--- src/rtl/hamming_encode_stream_if.sv ---
// Streaming handshake bundle for the SECDED encoder: data-in side, code-out side.
// The slave modport is the encoder's view; master is the producer/consumer view.
interface hamming_encode_stream_if;
    logic [7:1]  in_data;
    logic        in_valid;
    logic        in_ready;
    logic [12:1] out_code;
    logic        out_valid;
    logic        out_ready;
    logic        out_injected;

    modport slave (
        input  in_data,
        input  in_valid,
        output in_ready,
        output out_code,
        output out_valid,
        input  out_ready,
        output out_injected
    );

    modport master (
        output in_data,
        output in_valid,
        input  in_ready,
        input  out_code,
        input  out_valid,
        output out_ready,
        input  out_injected
    );
endinterface

--- src/rtl/hamming_encode_stream.sv ---
// Hamming(12,7) SECDED stream encoder with a one-entry output register,
// periodic error injection for exercising downstream decoders, and transfer counters.
module hamming_encode_stream #(
    parameter int CNT_W = 16
) (
    input  logic                  clk,
    input  logic                  rst,
    hamming_encode_stream_if.slave bus,
    input  logic                  inj_en,
    input  logic [3:0]            inj_pos_a,
    input  logic [3:0]            inj_pos_b,
    input  logic [7:0]            inj_every,
    output logic [CNT_W-1:0]      word_cnt,
    output logic [CNT_W-1:0]      inj_cnt
);
    localparam logic [CNT_W-1:0] CNT_ONE = {{(CNT_W-1){1'b0}}, 1'b1};

    logic [12:1]      out_code_q, out_code_d;
    logic             out_valid_q, out_valid_d;
    logic             out_injected_q, out_injected_d;
    logic [7:0]       ic_q, ic_d;
    logic [CNT_W-1:0] word_cnt_q, word_cnt_d;
    logic [CNT_W-1:0] inj_cnt_q, inj_cnt_d;

    logic [12:1] clean_code;
    logic [12:1] flip_mask;
    logic [7:0]  every_m1;
    logic        inj_hit;
    logic        corrupt;
    logic        in_ready_w;
    logic        accept;
    logic        xfer;

    always_comb begin
        clean_code     = '0;
        clean_code[3]  = bus.in_data[1];
        clean_code[5]  = bus.in_data[2];
        clean_code[6]  = bus.in_data[3];
        clean_code[7]  = bus.in_data[4];
        clean_code[9]  = bus.in_data[5];
        clean_code[10] = bus.in_data[6];
        clean_code[11] = bus.in_data[7];
        clean_code[1]  = bus.in_data[1] ^ bus.in_data[2] ^ bus.in_data[4]
                       ^ bus.in_data[5] ^ bus.in_data[7];
        clean_code[2]  = bus.in_data[1] ^ bus.in_data[3] ^ bus.in_data[4]
                       ^ bus.in_data[6] ^ bus.in_data[7];
        clean_code[4]  = bus.in_data[2] ^ bus.in_data[3] ^ bus.in_data[4];
        clean_code[8]  = bus.in_data[5] ^ bus.in_data[6] ^ bus.in_data[7];
        // Overall parity covers the clean word so injected flips stay detectable.
        clean_code[12] = ^clean_code[11:1];
    end

    // OR of two one-hot matches: equal positions flip once, out-of-range positions match nothing.
    genvar gi;
    generate
        for (gi = 1; gi <= 12; gi++) begin : g_flip
            assign flip_mask[gi] = (inj_pos_a == 4'(gi)) || (inj_pos_b == 4'(gi));
        end
    endgenerate

    assign every_m1   = (inj_every == 8'd0) ? 8'd0 : inj_every - 8'd1;
    assign inj_hit    = inj_en && (ic_q == every_m1);
    assign corrupt    = inj_hit && (|flip_mask);
    assign in_ready_w = !rst && (!out_valid_q || bus.out_ready);
    assign accept     = bus.in_valid && in_ready_w;
    assign xfer       = out_valid_q && bus.out_ready;

    always_comb begin
        out_code_d     = out_code_q;
        out_valid_d    = out_valid_q;
        out_injected_d = out_injected_q;
        ic_d           = ic_q;
        word_cnt_d     = word_cnt_q;
        inj_cnt_d      = inj_cnt_q;

        if (accept) begin
            out_valid_d    = 1'b1;
            out_code_d     = clean_code ^ (inj_hit ? flip_mask : 12'h000);
            out_injected_d = corrupt;
        end else if (xfer) begin
            out_valid_d    = 1'b0;
        end

        if (!inj_en) begin
            ic_d = 8'd0;
        end else if (accept) begin
            ic_d = inj_hit ? 8'd0 : ic_q + 8'd1;
        end

        if (xfer && !(&word_cnt_q)) begin
            word_cnt_d = word_cnt_q + CNT_ONE;
        end
        if (xfer && out_injected_q && !(&inj_cnt_q)) begin
            inj_cnt_d = inj_cnt_q + CNT_ONE;
        end
    end

    always_ff @(posedge clk) begin
        if (rst) begin
            out_code_q     <= '0;
            out_valid_q    <= 1'b0;
            out_injected_q <= 1'b0;
            ic_q           <= '0;
            word_cnt_q     <= '0;
            inj_cnt_q      <= '0;
        end else begin
            out_code_q     <= out_code_d;
            out_valid_q    <= out_valid_d;
            out_injected_q <= out_injected_d;
            ic_q           <= ic_d;
            word_cnt_q     <= word_cnt_d;
            inj_cnt_q      <= inj_cnt_d;
        end
    end

    assign bus.in_ready     = in_ready_w;
    assign bus.out_code     = out_code_q;
    assign bus.out_valid    = out_valid_q;
    assign bus.out_injected = out_injected_q;
    assign word_cnt         = word_cnt_q;
    assign inj_cnt          = inj_cnt_q;
endmodule

--- src/flat_wrapper.sv ---
// flat-port wrapper written by rule: the top's interface ports become plain ports
module hamming_encode_stream_flat 
#(
    parameter int CNT_W = 16
)
  (clk, rst, inj_en, inj_pos_a, inj_pos_b, inj_every, word_cnt, inj_cnt, bus_in_data, bus_in_valid, bus_in_ready, bus_out_code, bus_out_valid, bus_out_ready, bus_out_injected);
  hamming_encode_stream_if bus_i ();
  input  logic clk;
  input  logic rst;
  input  logic inj_en;
  input  logic [3:0] inj_pos_a;
  input  logic [3:0] inj_pos_b;
  input  logic [7:0] inj_every;
  output logic [CNT_W-1:0] word_cnt;
  output logic [CNT_W-1:0] inj_cnt;
  input wire logic [$bits(bus_i.in_data)-1:0] bus_in_data;
  input wire logic [$bits(bus_i.in_valid)-1:0] bus_in_valid;
  output wire logic [$bits(bus_i.in_ready)-1:0] bus_in_ready;
  output wire logic [$bits(bus_i.out_code)-1:0] bus_out_code;
  output wire logic [$bits(bus_i.out_valid)-1:0] bus_out_valid;
  input wire logic [$bits(bus_i.out_ready)-1:0] bus_out_ready;
  output wire logic [$bits(bus_i.out_injected)-1:0] bus_out_injected;
  assign bus_i.in_data = bus_in_data;
  assign bus_i.in_valid = bus_in_valid;
  assign bus_in_ready = bus_i.in_ready;
  assign bus_out_code = bus_i.out_code;
  assign bus_out_valid = bus_i.out_valid;
  assign bus_i.out_ready = bus_out_ready;
  assign bus_out_injected = bus_i.out_injected;
  hamming_encode_stream #(.CNT_W(CNT_W)) u_core (.clk(clk), .rst(rst), .bus(bus_i), .inj_en(inj_en), .inj_pos_a(inj_pos_a), .inj_pos_b(inj_pos_b), .inj_every(inj_every), .word_cnt(word_cnt), .inj_cnt(inj_cnt));
endmodule
--- config.mk ---
export PLATFORM = ihp-sg13g2
export DESIGN_NAME = hamming_encode_stream_flat
export DESIGN_NICKNAME = d
export VERILOG_FILES = /design/src/rtl/hamming_encode_stream_if.sv /design/src/rtl/hamming_encode_stream.sv /design/src/flat_wrapper.sv
export SDC_FILE = /design/constraint.sdc
export NUM_CORES = 1
export LEC_CHECK = 0
export BUFFER_PORTS_ARGS = -buffer_cell sg13g2_buf_4
export CAP_MARGIN = 15
export CORE_UTILIZATION = 60
export DETAILED_ROUTE_END_ITERATION = 10
export GPL_TIMING_DRIVEN = 0
export PLACE_DENSITY = 0.87
export SLEW_MARGIN = 5
export SYNTH_ARGS = -nofsm -noshare
export SYNTH_HDL_FRONTEND = slang
export SYNTH_SLANG_ARGS = --single-unit
--- constraint.sdc ---
create_clock -name clk -period 2.6 [get_ports clk]
set_input_delay 0.13 -clock clk [delete_from_list [all_inputs] [get_ports clk]]
set_output_delay 0.13 -clock clk [all_outputs]
set_load 0.01 [all_outputs]
--- ihp-sg13g2_excerpts/config.mk ---
# Excerpt of ihp-sg13g2/config.mk
# A value set with ?= is a default, which the design's own settings replace.
export DONT_USE_CELLS += \
sg13g2_lgcp_1 \
sg13g2_sighold \
sg13g2_slgcp_1 \
sg13g2_dfrbp_2
export IO_PLACER_V ?= Metal2
export IO_PLACER_H ?= Metal3
export MIN_ROUTING_LAYER    ?= Metal2
export MAX_ROUTING_LAYER    ?= Metal5
--- ihp-sg13g2_excerpts/tech.lef ---
# Excerpt of ihp-sg13g2/lef/sg13g2_tech.lef
LAYER Metal1
  TYPE ROUTING ;
  DIRECTION HORIZONTAL ;
  PITCH 0.42 ;
  WIDTH 0.16 ;
END Metal1
LAYER Metal2
  TYPE ROUTING ;
  DIRECTION VERTICAL ;
  PITCH 0.48 ;
  WIDTH 0.20 ;
END Metal2
LAYER Metal3
  TYPE ROUTING ;
  DIRECTION HORIZONTAL ;
  PITCH 0.42 ;
  WIDTH 0.20 ;
END Metal3
LAYER Metal4
  TYPE ROUTING ;
  DIRECTION VERTICAL ;
  PITCH 0.48 ;
  WIDTH 0.20 ;
END Metal4
LAYER Metal5
  TYPE ROUTING ;
  DIRECTION HORIZONTAL ;
  PITCH 0.42 ;
  WIDTH 0.20 ;
END Metal5
# Excerpt of ihp-sg13g2/lef/sg13g2_stdcell.lef
SITE CoreSite
  CLASS CORE ;
  SIZE 0.48 BY 3.78 ;
END CoreSite
--- ihp-sg13g2_excerpts/setRC.tcl ---
# Excerpt of ihp-sg13g2/setRC.tcl
# Resistance in kohm and capacitance in pF, per um of wire. Final timing uses extracted values instead.
set_layer_rc -layer Metal2 -resistance 2.53519E-03 -capacitance 1.69121E-04
set_layer_rc -layer Metal3 -resistance 1.54329E-03 -capacitance 1.82832E-04
set_layer_rc -layer Metal4 -resistance 6.31424E-04 -capacitance 1.66454E-04
set_layer_rc -layer Metal5 -resistance 6.84051E-04 -capacitance 8.57431E-05
set_wire_rc -signal -resistance 2.07259E-03 -capacitance 1.73072E-04
set_wire_rc -clock -resistance 2.48603E-03 -capacitance 1.44812E-04
--- ihp-sg13g2_excerpts/cells.lib ---
/* An excerpt, not the whole library; the values are those that the flow read. It holds, for a
   selection of cell families, the type with the most instances after synthesis of run 1. Some cells
   of the worst setup path after layout of run 1 are included. Delay tables are given for some arcs
   of that path. Of an arc's conditions, only those that set its delay on the path are kept.
   Everything else is left out. */
/* ihp-sg13g2/lib/sg13g2_stdcell_typ_1p20V_25C.lib */
library (sg13g2_stdcell_typ_1p20V_25C) {
  delay_model : table_lookup;
  capacitive_load_unit (1,pf);
  leakage_power_unit : "1pW";
  time_unit : "1ns";
  voltage_unit : "1V";
  input_threshold_pct_fall : 50;
  input_threshold_pct_rise : 50;
  nom_temperature : 25;
  nom_voltage : 1.2;
  output_threshold_pct_fall : 50;
  output_threshold_pct_rise : 50;
  slew_lower_threshold_pct_fall : 20;
  slew_lower_threshold_pct_rise : 20;
  slew_upper_threshold_pct_fall : 80;
  slew_upper_threshold_pct_rise : 80;
  operating_conditions (sg13g2_stdcell_typ_1p20V_25C) {
    process : 1;
    temperature : 25;
    voltage : 1.2;
  }
  lu_table_template (TIMING_DELAY_7x7ds1) {
    variable_1 : input_net_transition;
    variable_2 : total_output_net_capacitance;
  }
  cell (sg13g2_a221oi_1) {
    area : 14.5152;
    pin (Y) {
      direction : "output";
      function : "!((A1*A2)+(B1*B2)+C1)";
      timing () {
        related_pin : "A2";
        timing_sense : negative_unate;
        timing_type : combinational;
        when : "(A1 * B1 * !B2 * !C1)";
        cell_rise (TIMING_DELAY_7x7ds1) {
          index_1 ("0.0186, 0.0966, 0.174, 0.3294, 0.6408, 1.263, 2.5074");
          index_2 ("0.001, 0.0234, 0.039, 0.0648, 0.108, 0.18, 0.3");
          values ( \
            "0.118621, 0.318279, 0.455509, 0.682144, 1.06126, 1.69295, 2.74547", \
            "0.148888, 0.349803, 0.48724, 0.714417, 1.09371, 1.72585, 2.77782", \
            "0.16945, 0.373222, 0.510878, 0.738071, 1.11769, 1.74922, 2.80309", \
            "0.200227, 0.415539, 0.554807, 0.782205, 1.16219, 1.79458, 2.84683", \
            "0.241427, 0.486626, 0.633852, 0.867223, 1.24912, 1.88153, 2.93511", \
            "0.2868, 0.592015, 0.759565, 1.01333, 1.41199, 2.05194, 3.10514", \
            "0.339234, 0.742133, 0.949066, 1.24206, 1.68704, 2.36914, 3.44898" \
          );
        }
      }
    }
    pin (A1) {
      direction : "input";
      capacitance : 0.00296655;
    }
    pin (A2) {
      direction : "input";
      capacitance : 0.00300247;
    }
    pin (B1) {
      direction : "input";
      capacitance : 0.00292453;
    }
    pin (B2) {
      direction : "input";
      capacitance : 0.00302059;
    }
    pin (C1) {
      direction : "input";
      capacitance : 0.0028559;
    }
  }
  cell (sg13g2_buf_16) {
    area : 45.36;
    pin (X) {
      direction : "output";
      function : "A";
      timing () {
        related_pin : "A";
        timing_sense : positive_unate;
        timing_type : combinational;
        cell_rise (TIMING_DELAY_7x7ds1) {
          index_1 ("0.0186, 0.0966, 0.174, 0.3294, 0.6408, 1.263, 2.5074");
          index_2 ("0.001, 0.3744, 0.624, 1.0368, 1.728, 2.88, 4.8");
          values ( \
            "0.0559696, 0.129942, 0.174003, 0.246122, 0.366899, 0.567565, 0.901839", \
            "0.09361, 0.168776, 0.212744, 0.284899, 0.405533, 0.606663, 0.940961", \
            "0.118026, 0.195208, 0.238981, 0.311206, 0.431669, 0.632459, 0.966917", \
            "0.153532, 0.234971, 0.278392, 0.350112, 0.470125, 0.670778, 1.00496", \
            "0.20233, 0.294003, 0.336776, 0.408536, 0.527923, 0.72739, 1.06152", \
            "0.267844, 0.375442, 0.419163, 0.490642, 0.60992, 0.808407, 1.14129", \
            "0.357741, 0.487835, 0.534002, 0.609052, 0.728364, 0.926306, 1.25873" \
          );
        }
      }
    }
    pin (A) {
      direction : "input";
      capacitance : 0.0170499;
    }
  }
  cell (sg13g2_dfrbpq_1) {
    area : 48.9888;
    cell_leakage_power : 510.516;
    pin (Q) {
      direction : "output";
      function : "IQ";
    }
    pin (CLK) {
      direction : "input";
      capacitance : 0.00276968;
    }
    pin (D) {
      direction : "input";
      capacitance : 0.00141962;
    }
    pin (RESET_B) {
      direction : "input";
      capacitance : 0.00508666;
    }
    ff (IQ,IQN) {
      clear : "RESET_B'";
      clocked_on : "CLK";
      next_state : "D";
    }
  }
  cell (sg13g2_nand2_1) {
    area : 7.2576;
    cell_leakage_power : 81.2456;
    pin (Y) {
      direction : "output";
      function : "!(A*B)";
    }
    pin (A) {
      direction : "input";
      capacitance : 0.00288593;
    }
    pin (B) {
      direction : "input";
      capacitance : 0.00297812;
    }
  }
  cell (sg13g2_nand4_1) {
    area : 10.8864;
    pin (Y) {
      direction : "output";
      function : "!(A*B*C*D)";
      timing () {
        related_pin : "C";
        timing_sense : negative_unate;
        timing_type : combinational;
        cell_fall (TIMING_DELAY_7x7ds1) {
          index_1 ("0.0186, 0.0966, 0.174, 0.3294, 0.6408, 1.263, 2.5074");
          index_2 ("0.001, 0.0234, 0.039, 0.0648, 0.108, 0.18, 0.3");
          values ( \
            "0.0791897, 0.257114, 0.379621, 0.581898, 0.920276, 1.48483, 2.42468", \
            "0.10484, 0.287102, 0.410026, 0.612881, 0.951772, 1.51633, 2.45636", \
            "0.122763, 0.31317, 0.436788, 0.639716, 0.978718, 1.5433, 2.48382", \
            "0.149237, 0.359991, 0.487556, 0.692292, 1.03187, 1.59691, 2.53813", \
            "0.184844, 0.43981, 0.57861, 0.793643, 1.13878, 1.70466, 2.64554", \
            "0.231357, 0.56474, 0.728882, 0.968928, 1.3381, 1.91894, 2.86522", \
            "0.305536, 0.750595, 0.96008, 1.24848, 1.67121, 2.30329, 3.28792" \
          );
        }
      }
    }
    pin (A) {
      direction : "input";
      capacitance : 0.00287103;
    }
    pin (B) {
      direction : "input";
      capacitance : 0.00301034;
    }
    pin (C) {
      direction : "input";
      capacitance : 0.00302907;
    }
    pin (D) {
      direction : "input";
      capacitance : 0.00299934;
    }
  }
  cell (sg13g2_nor2_1) {
    area : 7.2576;
    cell_leakage_power : 82.9235;
    pin (Y) {
      direction : "output";
      function : "!(A+B)";
    }
    pin (A) {
      direction : "input";
      capacitance : 0.00304068;
    }
    pin (B) {
      direction : "input";
      capacitance : 0.00291906;
    }
  }
  cell (sg13g2_xnor2_1) {
    area : 14.5152;
    cell_leakage_power : 194.767;
    pin (Y) {
      direction : "output";
      function : "!(A^B)";
    }
    pin (A) {
      direction : "input";
      capacitance : 0.00562179;
    }
    pin (B) {
      direction : "input";
      capacitance : 0.00508831;
    }
  }
}
# [Word-level counts from Yosys, hierarchy flattened]
# Cells that the tools add are included.
[word_totals] inputBits=28 wordCells=86 regBits=54 out_inout_bits=47
[classes] n_reduce_logical=32 bitwise=14 n_mux=5 n_addsub=4 eq_ne=25
[ops] operator="$eq A4 B4 Y1 const B" n=10
[ops] operator="$add A16 B1 Y16 const B" n=2
[ops] operator="$eq A4 B3 Y1 const B" n=8
[ops] operator="$reduce_and A16 Y1" n=2
[ops] operator="$eq A4 B2 Y1 const B" n=4
[ops] operator="$mux W8" n=2
[ops] operator="$logic_or A1 B1 Y1" n=13
[ops] operator="$mux W12" n=1
[ops] operator="$reduce_or A12 Y1" n=1
[ops] operator="$xor A1 B1 Y1" n=12
[ops] operator="$xor A12 B12 Y12" n=1
[ops] operator="$reduce_xor A11 Y1" n=1
[ops] operator="$add A8 B1 Y8 const B" n=1
[ops] operator="$eq A4 B1 Y1 const B" n=2
[ops] operator="$eq A8 B8 Y1" n=1
[ops] operator="$logic_and A1 B1 Y1" n=8
[ops] operator="$logic_not A8 Y1" n=1
[ops] operator="$sub A8 B1 Y8 const B" n=1
[ops] operator="$logic_not A1 Y1" n=4
[ops] operator="$mux W1" n=2
[ops] operator="$reduce_bool A2 Y1" n=1
[ops] operator="$reduce_or A2 Y1" n=1
[ops] operator="$not A1 Y1" n=1

# [Logic depth before layout (Yosys ltp)]
# Gate-level depths: netlist of run 1.
[depth] depth_word=6 ltp_mapped=10 mapped_depth_nobuf=7

# [Worst setup path after synthesis of run 1]
# Ideal clock, no wire load.
[synth_path] path_type="input port to flip-flop" startpoint="input inj_every[0]" endpoint="register u_core.out_code_q, in the netlist u_core.bus.out_code[8]" slack_ps=1116 cell_stages=10 arrival_ps=1353 required_time_ps=2468 setup_ps=132 path_cell_list="buf_8 > nor4_2 > nand3_1 > nor3_2 > nor4_1 > nor4_2 > buf_8 > buf_16 > nand3b_1 > nand4_1"
[synth_between] elab_chain_len=6
[synth_rtl] item="from (decl)" line="flat_wrapper.sv:13" rtl="input logic [7:0] inj_every;"
[synth_rtl] item="$sub A8 B1 Y8 or $logic_not A8 Y1 (tied branches)" line="hamming_encode_stream.sv:61" rtl="assign every_m1 = (inj_every == 8'd0) ? 8'd0 : inj_every - 8'd1;"
[synth_rtl] item="$mux W8 (*)" line="hamming_encode_stream.sv:61"
[synth_rtl] item="$eq A8 B8 Y1 (*)" line="hamming_encode_stream.sv:62" rtl="assign inj_hit = inj_en && (ic_q == every_m1);"
[synth_rtl] item="$logic_and A1 B1 Y1 (*)" line="hamming_encode_stream.sv:62"
[synth_rtl] item="$mux W12 (*)" line="hamming_encode_stream.sv:78" rtl="out_code_d = clean_code ^ (inj_hit ? flip_mask : 12'h000);"
[synth_rtl] item="$xor A12 B12 Y12 (*)" line="hamming_encode_stream.sv:78"
[synth_rtl] item="to (signal assigned)" line="hamming_encode_stream.sv:107" rtl="out_code_q <= out_code_d;"
[synth_rtl] item="to (decl)" line="hamming_encode_stream.sv:18" rtl="logic [12:1] out_code_q, out_code_d;"
# Every way passes the cells marked *; elsewhere a longest branch is shown, timed or not.
# A chain may end at the register's enable or synchronous reset.

# [Worst setup path in the final report of run 1]
[layout_path] startpoint="register u_core.ic_q[4]" endpoint="register u_core.out_code_q, in the netlist u_core.bus.out_code[9]"
[layout_between] elab_chain_len=4
[layout_rtl] item="from (decl)" line="hamming_encode_stream.sv:21" rtl="logic [7:0] ic_q, ic_d;"
[layout_rtl] item="from (signal assigned)" line="hamming_encode_stream.sv:110" rtl="ic_q <= ic_d;"
[layout_rtl] item="$eq A8 B8 Y1" line="hamming_encode_stream.sv:62"
[layout_rtl] item="$logic_and A1 B1 Y1" line="hamming_encode_stream.sv:62"
[layout_rtl] item="$mux W12" line="hamming_encode_stream.sv:78"
[layout_rtl] item="$xor A12 B12 Y12" line="hamming_encode_stream.sv:78"
# No other way between the ends.

# [Cells and area after synthesis of run 1, for the excerpt's cell types]
[synth_cells_by_type] cell_type="nor2_1" n=55 total_area_um2=399.2
[synth_cells_by_type] cell_type="dfrbpq_1" n=54 total_area_um2=2645.4
[synth_cells_by_type] cell_type="nand2_1" n=47 total_area_um2=341.1
[synth_cells_by_type] cell_type="xnor2_1" n=30 total_area_um2=435.5
[synth_cells_by_type] cell_type="nand4_1" n=22 total_area_um2=239.5
[synth_cells_by_type] cell_type="a221oi_1" n=3 total_area_um2=43.5
[synth_cells_by_type] cell_type="buf_16" n=1 total_area_um2=45.4
[synth_cells_by_type] cell_type="types not in the excerpt (25)" n=217 total_area_um2=2184.1
[synth_cells_by_type] cell_type="total" n=429 total_area_um2=6333.6

# [Worst setup path after layout of run 1, arc by arc]
# Extracted parasitics: loads include the wires, and delays are computed at the effective capacitance, not at the whole load.
[layout_launch] path_type="flip-flop to flip-flop" launch_clk_at_ns=0.2268
[layout_path_arcs] cell_type="dfrbpq_1" pins="CLK to Q" edges="rise to rise" input_wire_delay_ns=0.0000 input_slew_ns=0.0485 fanout=1 load_pF=0.0048 arc_delay_ns=0.1817
[layout_path_arcs] cell_type="buf_1" pins="A to X" edges="rise to rise" input_wire_delay_ns=0.0000 input_slew_ns=0.0306 fanout=8 load_pF=0.0401 arc_delay_ns=0.1668
[layout_path_arcs] cell_type="xnor2_1" pins="A to Y" edges="rise to rise" input_wire_delay_ns=0.0008 input_slew_ns=0.1686 fanout=1 load_pF=0.0038 arc_delay_ns=0.1324
[layout_path_arcs] cell_type="o21ai_1" pins="B1 to Y" edges="rise to fall" input_wire_delay_ns=0.0000 input_slew_ns=0.0753 fanout=1 load_pF=0.0062 arc_delay_ns=0.0710
[layout_path_arcs] cell_type="a221oi_1" pins="A2 to Y" edges="fall to rise" input_wire_delay_ns=0.0001 input_slew_ns=0.0597 fanout=1 load_pF=0.0044 arc_delay_ns=0.1645
[layout_path_arcs] cell_type="nand4_1" pins="C to Y" edges="rise to fall" input_wire_delay_ns=0.0000 input_slew_ns=0.1244 fanout=1 load_pF=0.0086 arc_delay_ns=0.1739
[layout_path_arcs] cell_type="nor4_2" pins="C to Y" edges="fall to rise" input_wire_delay_ns=0.0001 input_slew_ns=0.1310 fanout=2 load_pF=0.0127 arc_delay_ns=0.1940
[layout_path_arcs] cell_type="buf_8" pins="A to X" edges="rise to rise" input_wire_delay_ns=0.0000 input_slew_ns=0.1695 fanout=3 load_pF=0.0158 arc_delay_ns=0.1229
[layout_path_arcs] cell_type="buf_1" pins="A to X" edges="rise to rise" input_wire_delay_ns=0.0001 input_slew_ns=0.0287 fanout=8 load_pF=0.0480 arc_delay_ns=0.1878
[layout_path_arcs] cell_type="buf_16" pins="A to X" edges="rise to rise" input_wire_delay_ns=0.0010 input_slew_ns=0.2003 fanout=3 load_pF=0.0147 arc_delay_ns=0.1269
[layout_path_arcs] cell_type="buf_1" pins="A to X" edges="rise to rise" input_wire_delay_ns=0.0000 input_slew_ns=0.0268 fanout=8 load_pF=0.0396 arc_delay_ns=0.1636
[layout_path_arcs] cell_type="nand3b_1" pins="A_N to Y" edges="rise to rise" input_wire_delay_ns=0.0008 input_slew_ns=0.1664 fanout=1 load_pF=0.0050 arc_delay_ns=0.1193
[layout_path_arcs] cell_type="nand4_1" pins="C to Y" edges="rise to fall" input_wire_delay_ns=0.0001 input_slew_ns=0.0589 fanout=1 load_pF=0.0071 arc_delay_ns=0.1415
[layout_capture] arrival_ns=2.1767 required_time_ns=2.6883 slack_ns=0.5116

==> summary.txt, run 1 <==
Floorplan
  – Core Footprint: 10000 um2
  – Number of tap instances: 0
  – Die Ht: 138 um
  – Row cnt: 26
  – Floorplan die area: 19000 um2
  – Initial cell density of the core: 63.0%
  – Count of pins on the block boundary: 75
  – Overall die width: 138 um

Clocking
  – Worst-path clk slew: 0.05 ns
  – Number of buffers inserted during clock tree synthesis: 9
  – Number of sinks handled by clock tree synthesis: 54
  – Hold-fix buffers at CTS: 0
  – Setup Buffers After CTS: 0
  – Number of gates given a new drive strength after cts: 0
  – TritonCTS clock tree: built
  – Clock latency reported for the late side of the worst-skew pair: 0.23 ns
  – H-tree levels: 3
  – Bufs on Longest Clock Path: 2
  – Clock root cell: sg13g2_buf_4

Global route
  – Wire length of the first global-routing pass: 20300 um
  – Maximum number of pins on one net before global-route repair: 9
  – Initial antenna violation count: 0
  – Overall routing resource usage: 9.20%
  – Number of global-route vias before repair: 3230
  – Leftover overflow at the end of global routing: 0

Timing
  – Setup tns final: 0 ns
  – Slew Limit Fails: 0
  – Worst-margin pin slew: 0.339 ns
  – Number of endpoints failing setup at the final stage: 0
  – Top achievable clock speed: 479 MHz
  – Final critical-path share of the clock period: 80.3%
  – Slew headroom: 86.5%
  – Setup repair after global routing missed its margin: false
  – Hold slack final: 0.0772 ns
  – Shortest clock period the worst path allows after layout: 2.09 ns
  – Hold Violations, Final: 0
  – Maximum clock skew at final layout: 0.00589 ns
  – Minimum setup slack in the final design: 0.512 ns
  – Pins over their fanout limit: 0

Setup path
  – Worst flop-to-flop path endpoint: u_core.bus.out_code[9]
  – Crit. Startpoint: u_core.ic_q[4]
  – Worst EP arrival: 2.18 ns
  – Critical Setup Path Class: reg -> reg
  – Setup slack of the worst register-to-register path: 0.51 ns
  – Cell type group with the largest total delay on the critical path: buffers and inverters
  – Slowest library cell on the worst path: sg13g2_nor4_2
  – Biggest cell delay along the critical path: 0.19 ns
  – Critical-path cell list: buf_1 > xnor2_1 > o21ai_1 > a221oi_1 > nand4_1 > nor4_2 > buf_8 > buf_1 > buf_16 > buf_1 > nand3b_1 > nand4_1
  – Startpoint Class: flop
  – R2R depth: 12
  – Type of destination of the critical path: flop
  – Path length in cells of the critical path: 12
  – Worst setup endpoint: u_core.bus.out_code[9]
  – Buffers plus inverters on the worst setup path: 5
  – Worst Path Required: 2.69 ns
  – Dominant cell type by count on the critical path: sg13g2_buf_1
  – Worst Path Max Fanout: 8
  – R2r startpoint: u_core.ic_q[4]

Synth
  – Cell count after synthesis: 429
  – Per-instance average area after synthesis: 14.8 um2
  – Synthesized cell area: 6330 um2
  – Synth warnings: 1
  – Number of distinct library cells after synthesis: 32
  – Commonest register cell after synthesis: sg13g2_dfrbpq_1
  – Register bit total from synthesis: 54
  – Sequential share of the synthesized area: 41.8%

Placement
  – Worst setup slack after placement: 0.408 ns
  – Count of input and output buffers: 70
  – Routability congestion estimate from global placement: 0.532
  – Detailed Place HPWL: 10200 um
  – Cell Count Post-Placement: 565

Detailed routing
  – Final routed wirelength across all metal layers: 12600 um
  – Amount of wire on Metal3 after detailed routing: 5260 um
  – Wire length per cell after detailed routing: 21.9 um
  – First drt pass iteration count: 5
  – Residual DRC count: 0
  – Metal4 wire length: 475 um
  – DRC marker count from the first detailed-route iteration: 271
  – Routed Metal2 length: 6850 um
  – Number of nets with antenna violations after routing: 0
  – DR vias/cell: 5.80
  – Number of vias in the routed layout: 3340

Power and ir drop
  – Power density over the cells: 210 nW/um2
  – Largest voltage drop on the vdd net: 2.68 mV
  – Leakage: 178 nW
  – Total power: 1.67 mW

Layout
  – Share of cells above drive strength 1: 15.5%
  – Synthesis-to-layout area growth: 25.8%
  – Antenna cells: 0
  – Non-filler instance count after layout: 576
  – Number of nets in the finished design: 604

Run status
  – Status: finished, final reports clean

Job
  – Max Cap Violations: 0

Min path
  – Type of the worst min-delay path: in -> reg
## synth_stat cells (all sizes together) (2+ instances only)
master   n  share of area [%]
and3     3               0.60
and4     7                1.6
a22oi   12                2.1
nand3   29                4.2
or2      3               0.43
nand3b  15                3.0
nand2   47                5.4
o21ai   17                2.4
nand2b   4               0.57
nor2    55                6.3
inv     16                1.4
and2    13                1.9
xor2    13                3.0
dfrbpq  54                 42
nor4     5                1.2
or3      3               0.60
nor3    23                3.4
a21o     3               0.60
buf     25                4.2
nand4   22                3.8
mux2     2               0.57
a21oi   12                1.7
a221oi   3               0.69
nor2b   12                1.7
xnor2   30                6.9
## area by class of cell
| cell class | instances | area (um2) |
|---|---|---|
| multi-input combinational | 333 | 3330 |
| sequential | 54 | 2650 |
| fill | 427 | 2080 |
| timing repair buffer | 83 | 1110 |
| tie | 54 | 392 |
| buffer | 25 | 265 |
| clock buffer | 9 | 131 |
| inverter | 16 | 87.1 |
| clock inverter | 2 | 10.9 |
## worst register-to-register path, stage delays in order (launching register included)
cell and delay [ns]:
sg13g2_dfrbpq_1 0.18, sg13g2_buf_1 0.17, sg13g2_xnor2_1 0.13, sg13g2_o21ai_1 0.07, sg13g2_a221oi_1 0.16, sg13g2_nand4_1 0.17
sg13g2_nor4_2 0.19, sg13g2_buf_8 0.12, sg13g2_buf_1 0.19, sg13g2_buf_16 0.13, sg13g2_buf_1 0.16, sg13g2_nand3b_1 0.12
sg13g2_nand4_1 0.14
## placed cells by master (no fill, tap or decap), drive strengths merged, types with 4 or more instances in the layout
cell type  netlist  routed
nand3b          15      15
nand4           22      22
dfrbpq          54      54
nand2b           4       4
nand3           29      29
nor3            23      23
and4             7       7
a21oi           12      12
nand2           47      47
nor2            55      55
nor2b           12      12
xor2            13      13
o21ai           17      17
nor4             5       5
inv             16      18
xnor2           30      30
tiehi            1      54
buf             25     117
a22oi           12      12
and2            13      13
## per-stage QoR
stage / area (um2) / util (%)
2_1_floorplan: 6720 / -
3_3_place_gp: 7730 / 77.0
3_5_place_dp: 7830 / 77.9
4_1_cts: 7970 / 79.3
5_1_grt: 7970 / 79.3
6_report: 7970 / 79.3
## state kept, by name, summed over array words and instances (netlist names)
name                     cells
u_core.bus.out_code         12
u_core.bus.out_injected      1
u_core.bus.out_valid         1
u_core.ic_q                  8
u_core.inj_cnt              16
u_core.word_cnt             16
## worst min path at each step
stage,start,endpoint,cells past startpoint
after global placement,inj_en,u_core.ic_q[0],3
after global routing,inj_en,u_core.ic_q[0],3
final,inj_en,u_core.ic_q[0],3
after CTS,inj_en,u_core.ic_q[0],3
after floorplan,inj_en,u_core.ic_q[0],2
after detailed placement,u_core.inj_cnt[15],u_core.inj_cnt[15],2
## per-layer routing
metal,part of all wire (%),global-route usage [%],vias to the layer above
Metal1,-,-,1757
Metal2,54,24.7,1473
Metal3,42,13.4,108
Metal4,3.8,0.0731,2
Metal5,0.30,0,-
## where the power goes
group,switching (mW),internal [mW],total [mW]
Clock,0.173,0.130,0.303
Sequential,0.0122,1.16,1.17
Combinational,0.108,0.0924,0.200
## kinds of logic after synthesis
logic type | count (synthesis) | synth area share (%)
compound gates | 47 | 7.50
simple gates | 241 | 34.6
buf+inv | 41 | 5.56
mux | 2 | 0.573
flops | 54 | 41.8
xor+xnor | 43 | 9.85
other cells | 1 | 0.115
No activity file was read; power rests on OpenSTA's default activity.
==> run 2, diff against run 1 <==
Settings changed: CORE_UTILIZATION 60 to 51, PLACE_DENSITY 0.87 to 0.78.
Clock period 2.6 ns to 1.7 ns, I/O delays scaled along.
==> summary.txt, run 2 (synthesized netlist as in run 1, its figures left out) <==
Timing
  – Final critical-path share of the clock period: 92.7%
  – Number of endpoints failing setup at the final stage: 0 (unchanged)
  – Top achievable clock speed: 635 MHz
  – Maximum clock skew at final layout: 0.00664 ns (was 0.00589 ns)
  – Hold Violations, Final: 0 (unchanged)
  – Pins over their fanout limit: 0 (unchanged)
  – Hold slack final: 0.0310 ns (was 0.0772 ns)
  – Setup repair after global routing missed its margin: false (unchanged)
  – Worst-margin pin slew: 0.353 ns (was 0.339 ns)
  – Minimum setup slack in the final design: 0.125 ns (was 0.512 ns)
  – Slew Limit Fails: 0 (unchanged)
  – Slew headroom: 85.9% (was 86.5%)
  – Shortest clock period the worst path allows after layout: 1.58 ns

Setup path
  – Worst Path Required: 1.80 ns (was 2.69 ns)
  – Critical Setup Path Class: in -> reg (was reg -> reg)
  – Worst EP arrival: 1.68 ns (was 2.18 ns)
  – Worst Path Max Fanout: 8 (unchanged)
  – Critical-path cell list: buf_4 > nor4_2 > nand3_1 > buf_1 > nor3_2 > nor4_1 > nor4_2 > buf_8 > buf_8 > buf_16 > buf_4 > nand3b_1 > nand4_1 (was buf_1 > xnor2_1 > o21ai_1 > a221oi_1 > nand4_1 > nor4_2 > buf_8 > buf_1 > buf_16 > buf_1 > nand3b_1 > nand4_1)
  – Slowest library cell on the worst path: sg13g2_nor4_2 (unchanged)
  – Buffers plus inverters on the worst setup path: 6 (was 5)
  – Cell type group with the largest total delay on the critical path: simple AND/OR/NAND/NOR gates (was buffers and inverters)
  – Biggest cell delay along the critical path: 0.33 ns (was 0.19 ns)
  – Startpoint Class: primary input (was flop)
  – Type of destination of the critical path: flop (unchanged)

Layout
  – Fillers: 628 (was 427)
  – Share of cells above drive strength 1: 17.2% (was 15.5%)
  – Finished layout cell area: 8050 um2 (was 7970 um2)
  – Synthesis-to-layout area growth: 27.2% (was 25.8%)
  – Non-filler instance count after layout: 582 (was 576)
  – Antenna cells: 0 (unchanged)
  – Utilization of the core after routing: 66.3% (was 79.3%)
  – Most common cell after layout, fill and taps aside: sg13g2_buf_4 (unchanged)
  – Highest-count cells in the layout ignoring fill and taps: sg13g2_buf_4, sg13g2_nor2_1, sg13g2_tiehi (was sg13g2_buf_4, sg13g2_nor2_1, sg13g2_dfrbpq_1, sg13g2_tiehi, sg13g2_nand2_1)
  – Number of nets in the finished design: 610 (was 604)

Clocking
  – Bufs on Longest Clock Path: 2 (unchanged)
  – TritonCTS clock tree: built (unchanged)
  – Clock root cell: sg13g2_buf_4 (unchanged)
  – H-tree levels: 3 (unchanged)
  – Number of buffers inserted during clock tree synthesis: 9 (unchanged)
  – Worst-path clk slew: 0.05 ns (about the same)
  – Clock latency reported for the late side of the worst-skew pair: 0.23 ns (about the same)
  – Number of sinks handled by clock tree synthesis: 54 (unchanged)

Floorplan
  – Row cnt: 29 (was 26)
  – Number of tap instances: 0 (unchanged)
  – Floorplan die area: 21400 um2 (was 19000 um2)
  – Die Ht: 146 um (was 138 um)
  – Overall die width: 146 um (was 138 um)
  – Initial cell density of the core: 52.1% (was 63.0%)
  – Count of pins on the block boundary: 75 (unchanged)
  – Core Footprint: 12200 um2 (was 10000 um2)

Power and ir drop
  – Leakage: 298 nW (was 178 nW)
  – Power density over the cells: 318 nW/um2 (was 210 nW/um2)
  – Largest voltage drop on the vdd net: 3.54 mV (was 2.68 mV)

Detailed routing
  – Number of nets with antenna violations after routing: 0 (unchanged)
  – DRC marker count from the first detailed-route iteration: 185 (was 271)
  – Final routed wirelength across all metal layers: 12500 um (was 12600 um)
  – DR vias/cell: 5.70 (was 5.80)
  – Residual DRC count: 0 (unchanged)
  – Number of vias in the routed layout: 3315 (was 3340)
  – Wire length per cell after detailed routing: 21.4 um (was 21.9 um)
  – First drt pass iteration count: 4 (was 5)

Min path
  – Type of the worst min-delay path: in -> reg (unchanged)

Placement
  – Placed Instance Area: 7830 um2 (unchanged)
  – Routability congestion estimate from global placement: 0.523 (was 0.532)
  – Worst setup slack after placement: -0.443 ns (was 0.408 ns)
  – Cell Count Post-Placement: 565 (unchanged)
  – Count of input and output buffers: 70 (unchanged)
  – Detailed Place HPWL: 10100 um (was 10200 um)

Job
  – Max Cap Violations: 0 (unchanged)

Global route
  – Wire length of the first global-routing pass: 20500 um (was 20300 um)
  – Leftover overflow at the end of global routing: 0 (unchanged)
  – Number of global-route vias before repair: 3339 (was 3230)
  – Maximum number of pins on one net before global-route repair: 9 (unchanged)
  – Initial antenna violation count: 0 (unchanged)
  – Overall routing resource usage: 8.17% (was 9.20%)

Run status
  – Status: finished, final reports clean (unchanged)
==> run 2: changes by cell type in the layout (fill, tap and decap cells not counted) <==
cell,delta
sg13g2_a21o_1,-1
sg13g2_a21o_2,+1
sg13g2_buf_2,+4
sg13g2_buf_4,+1
sg13g2_buf_8,+1
sg13g2_dfrbpq_1,-4
sg13g2_dfrbpq_2,+4
==> run 2: tightest hold or removal path, cell delays in order <==
cell,delay (ns)
sg13g2_buf_4,0.06
sg13g2_nor2_1,0.06
sg13g2_nor2_1,0.03
==> run 2: cell type report <==
class | count | area, um2 | area share (%)
multi-input cells | 333 | 3330 | 41.4
flip-flops and latches | 54 | 2650 | 32.9
repair buffers | 93 | 1210 | 15.1
tie cells | 54 | 392 | 4.87
plain buffers | 21 | 236 | 2.93
clock buffers | 9 | 131 | 1.62
inverters | 16 | 87.1 | 1.08
clock inverters | 2 | 10.9 | 0.135
==> run 2: final timing paths <==
check	start	endpoint	slack [ns]	cells after the start
setup / recovery	inj_every[1]	u_core.bus.out_code[9]	0.12	13
hold / removal	bus_in_valid	u_core.bus.out_valid	0.03	3
setup reg to reg	u_core.ic_q[4]	u_core.bus.out_code[9]	0.17	11
hold reg to reg	u_core.inj_cnt[15]	u_core.inj_cnt[15]	0.32	2
==> run 2: metal layers <==
| layer | global-route usage [%] | wire length (um) | vias up |
|---|---|---|---|
| Metal5 | 0 | 0 | - |
| Metal4 | 0.151 | 420 | 0 |
| Metal3 | 11.8 | 5220 | 86 |
| Metal2 | 22.0 | 6820 | 1457 |
| Metal1 | - | - | 1772 |
==> run 2: what timing repair did <==
action / CTS / global route
setup endpoints to repair: 16 / 18
hold buffers: 0 / 0
setup buffers: 8 / 3
pin swaps: 2 / 8
resized for setup: 5 / 9
==> run 2: stage by stage <==
step,total power [mW],TNS [ns]
6_report,2.56,0
5_1_grt,2.65,0
4_1_cts,2.58,0
3_5_place_dp,2.11,-5.28
3_3_place_gp,2.10,0
2_1_floorplan,1.97,0
==> run 2: power by group <==
group / internal, mW / switching (mW) / total [mW]
Sequential: 1.77 / 0.0209 / 1.79
Combinational: 0.142 / 0.160 / 0.302
Clock: 0.199 / 0.269 / 0.469
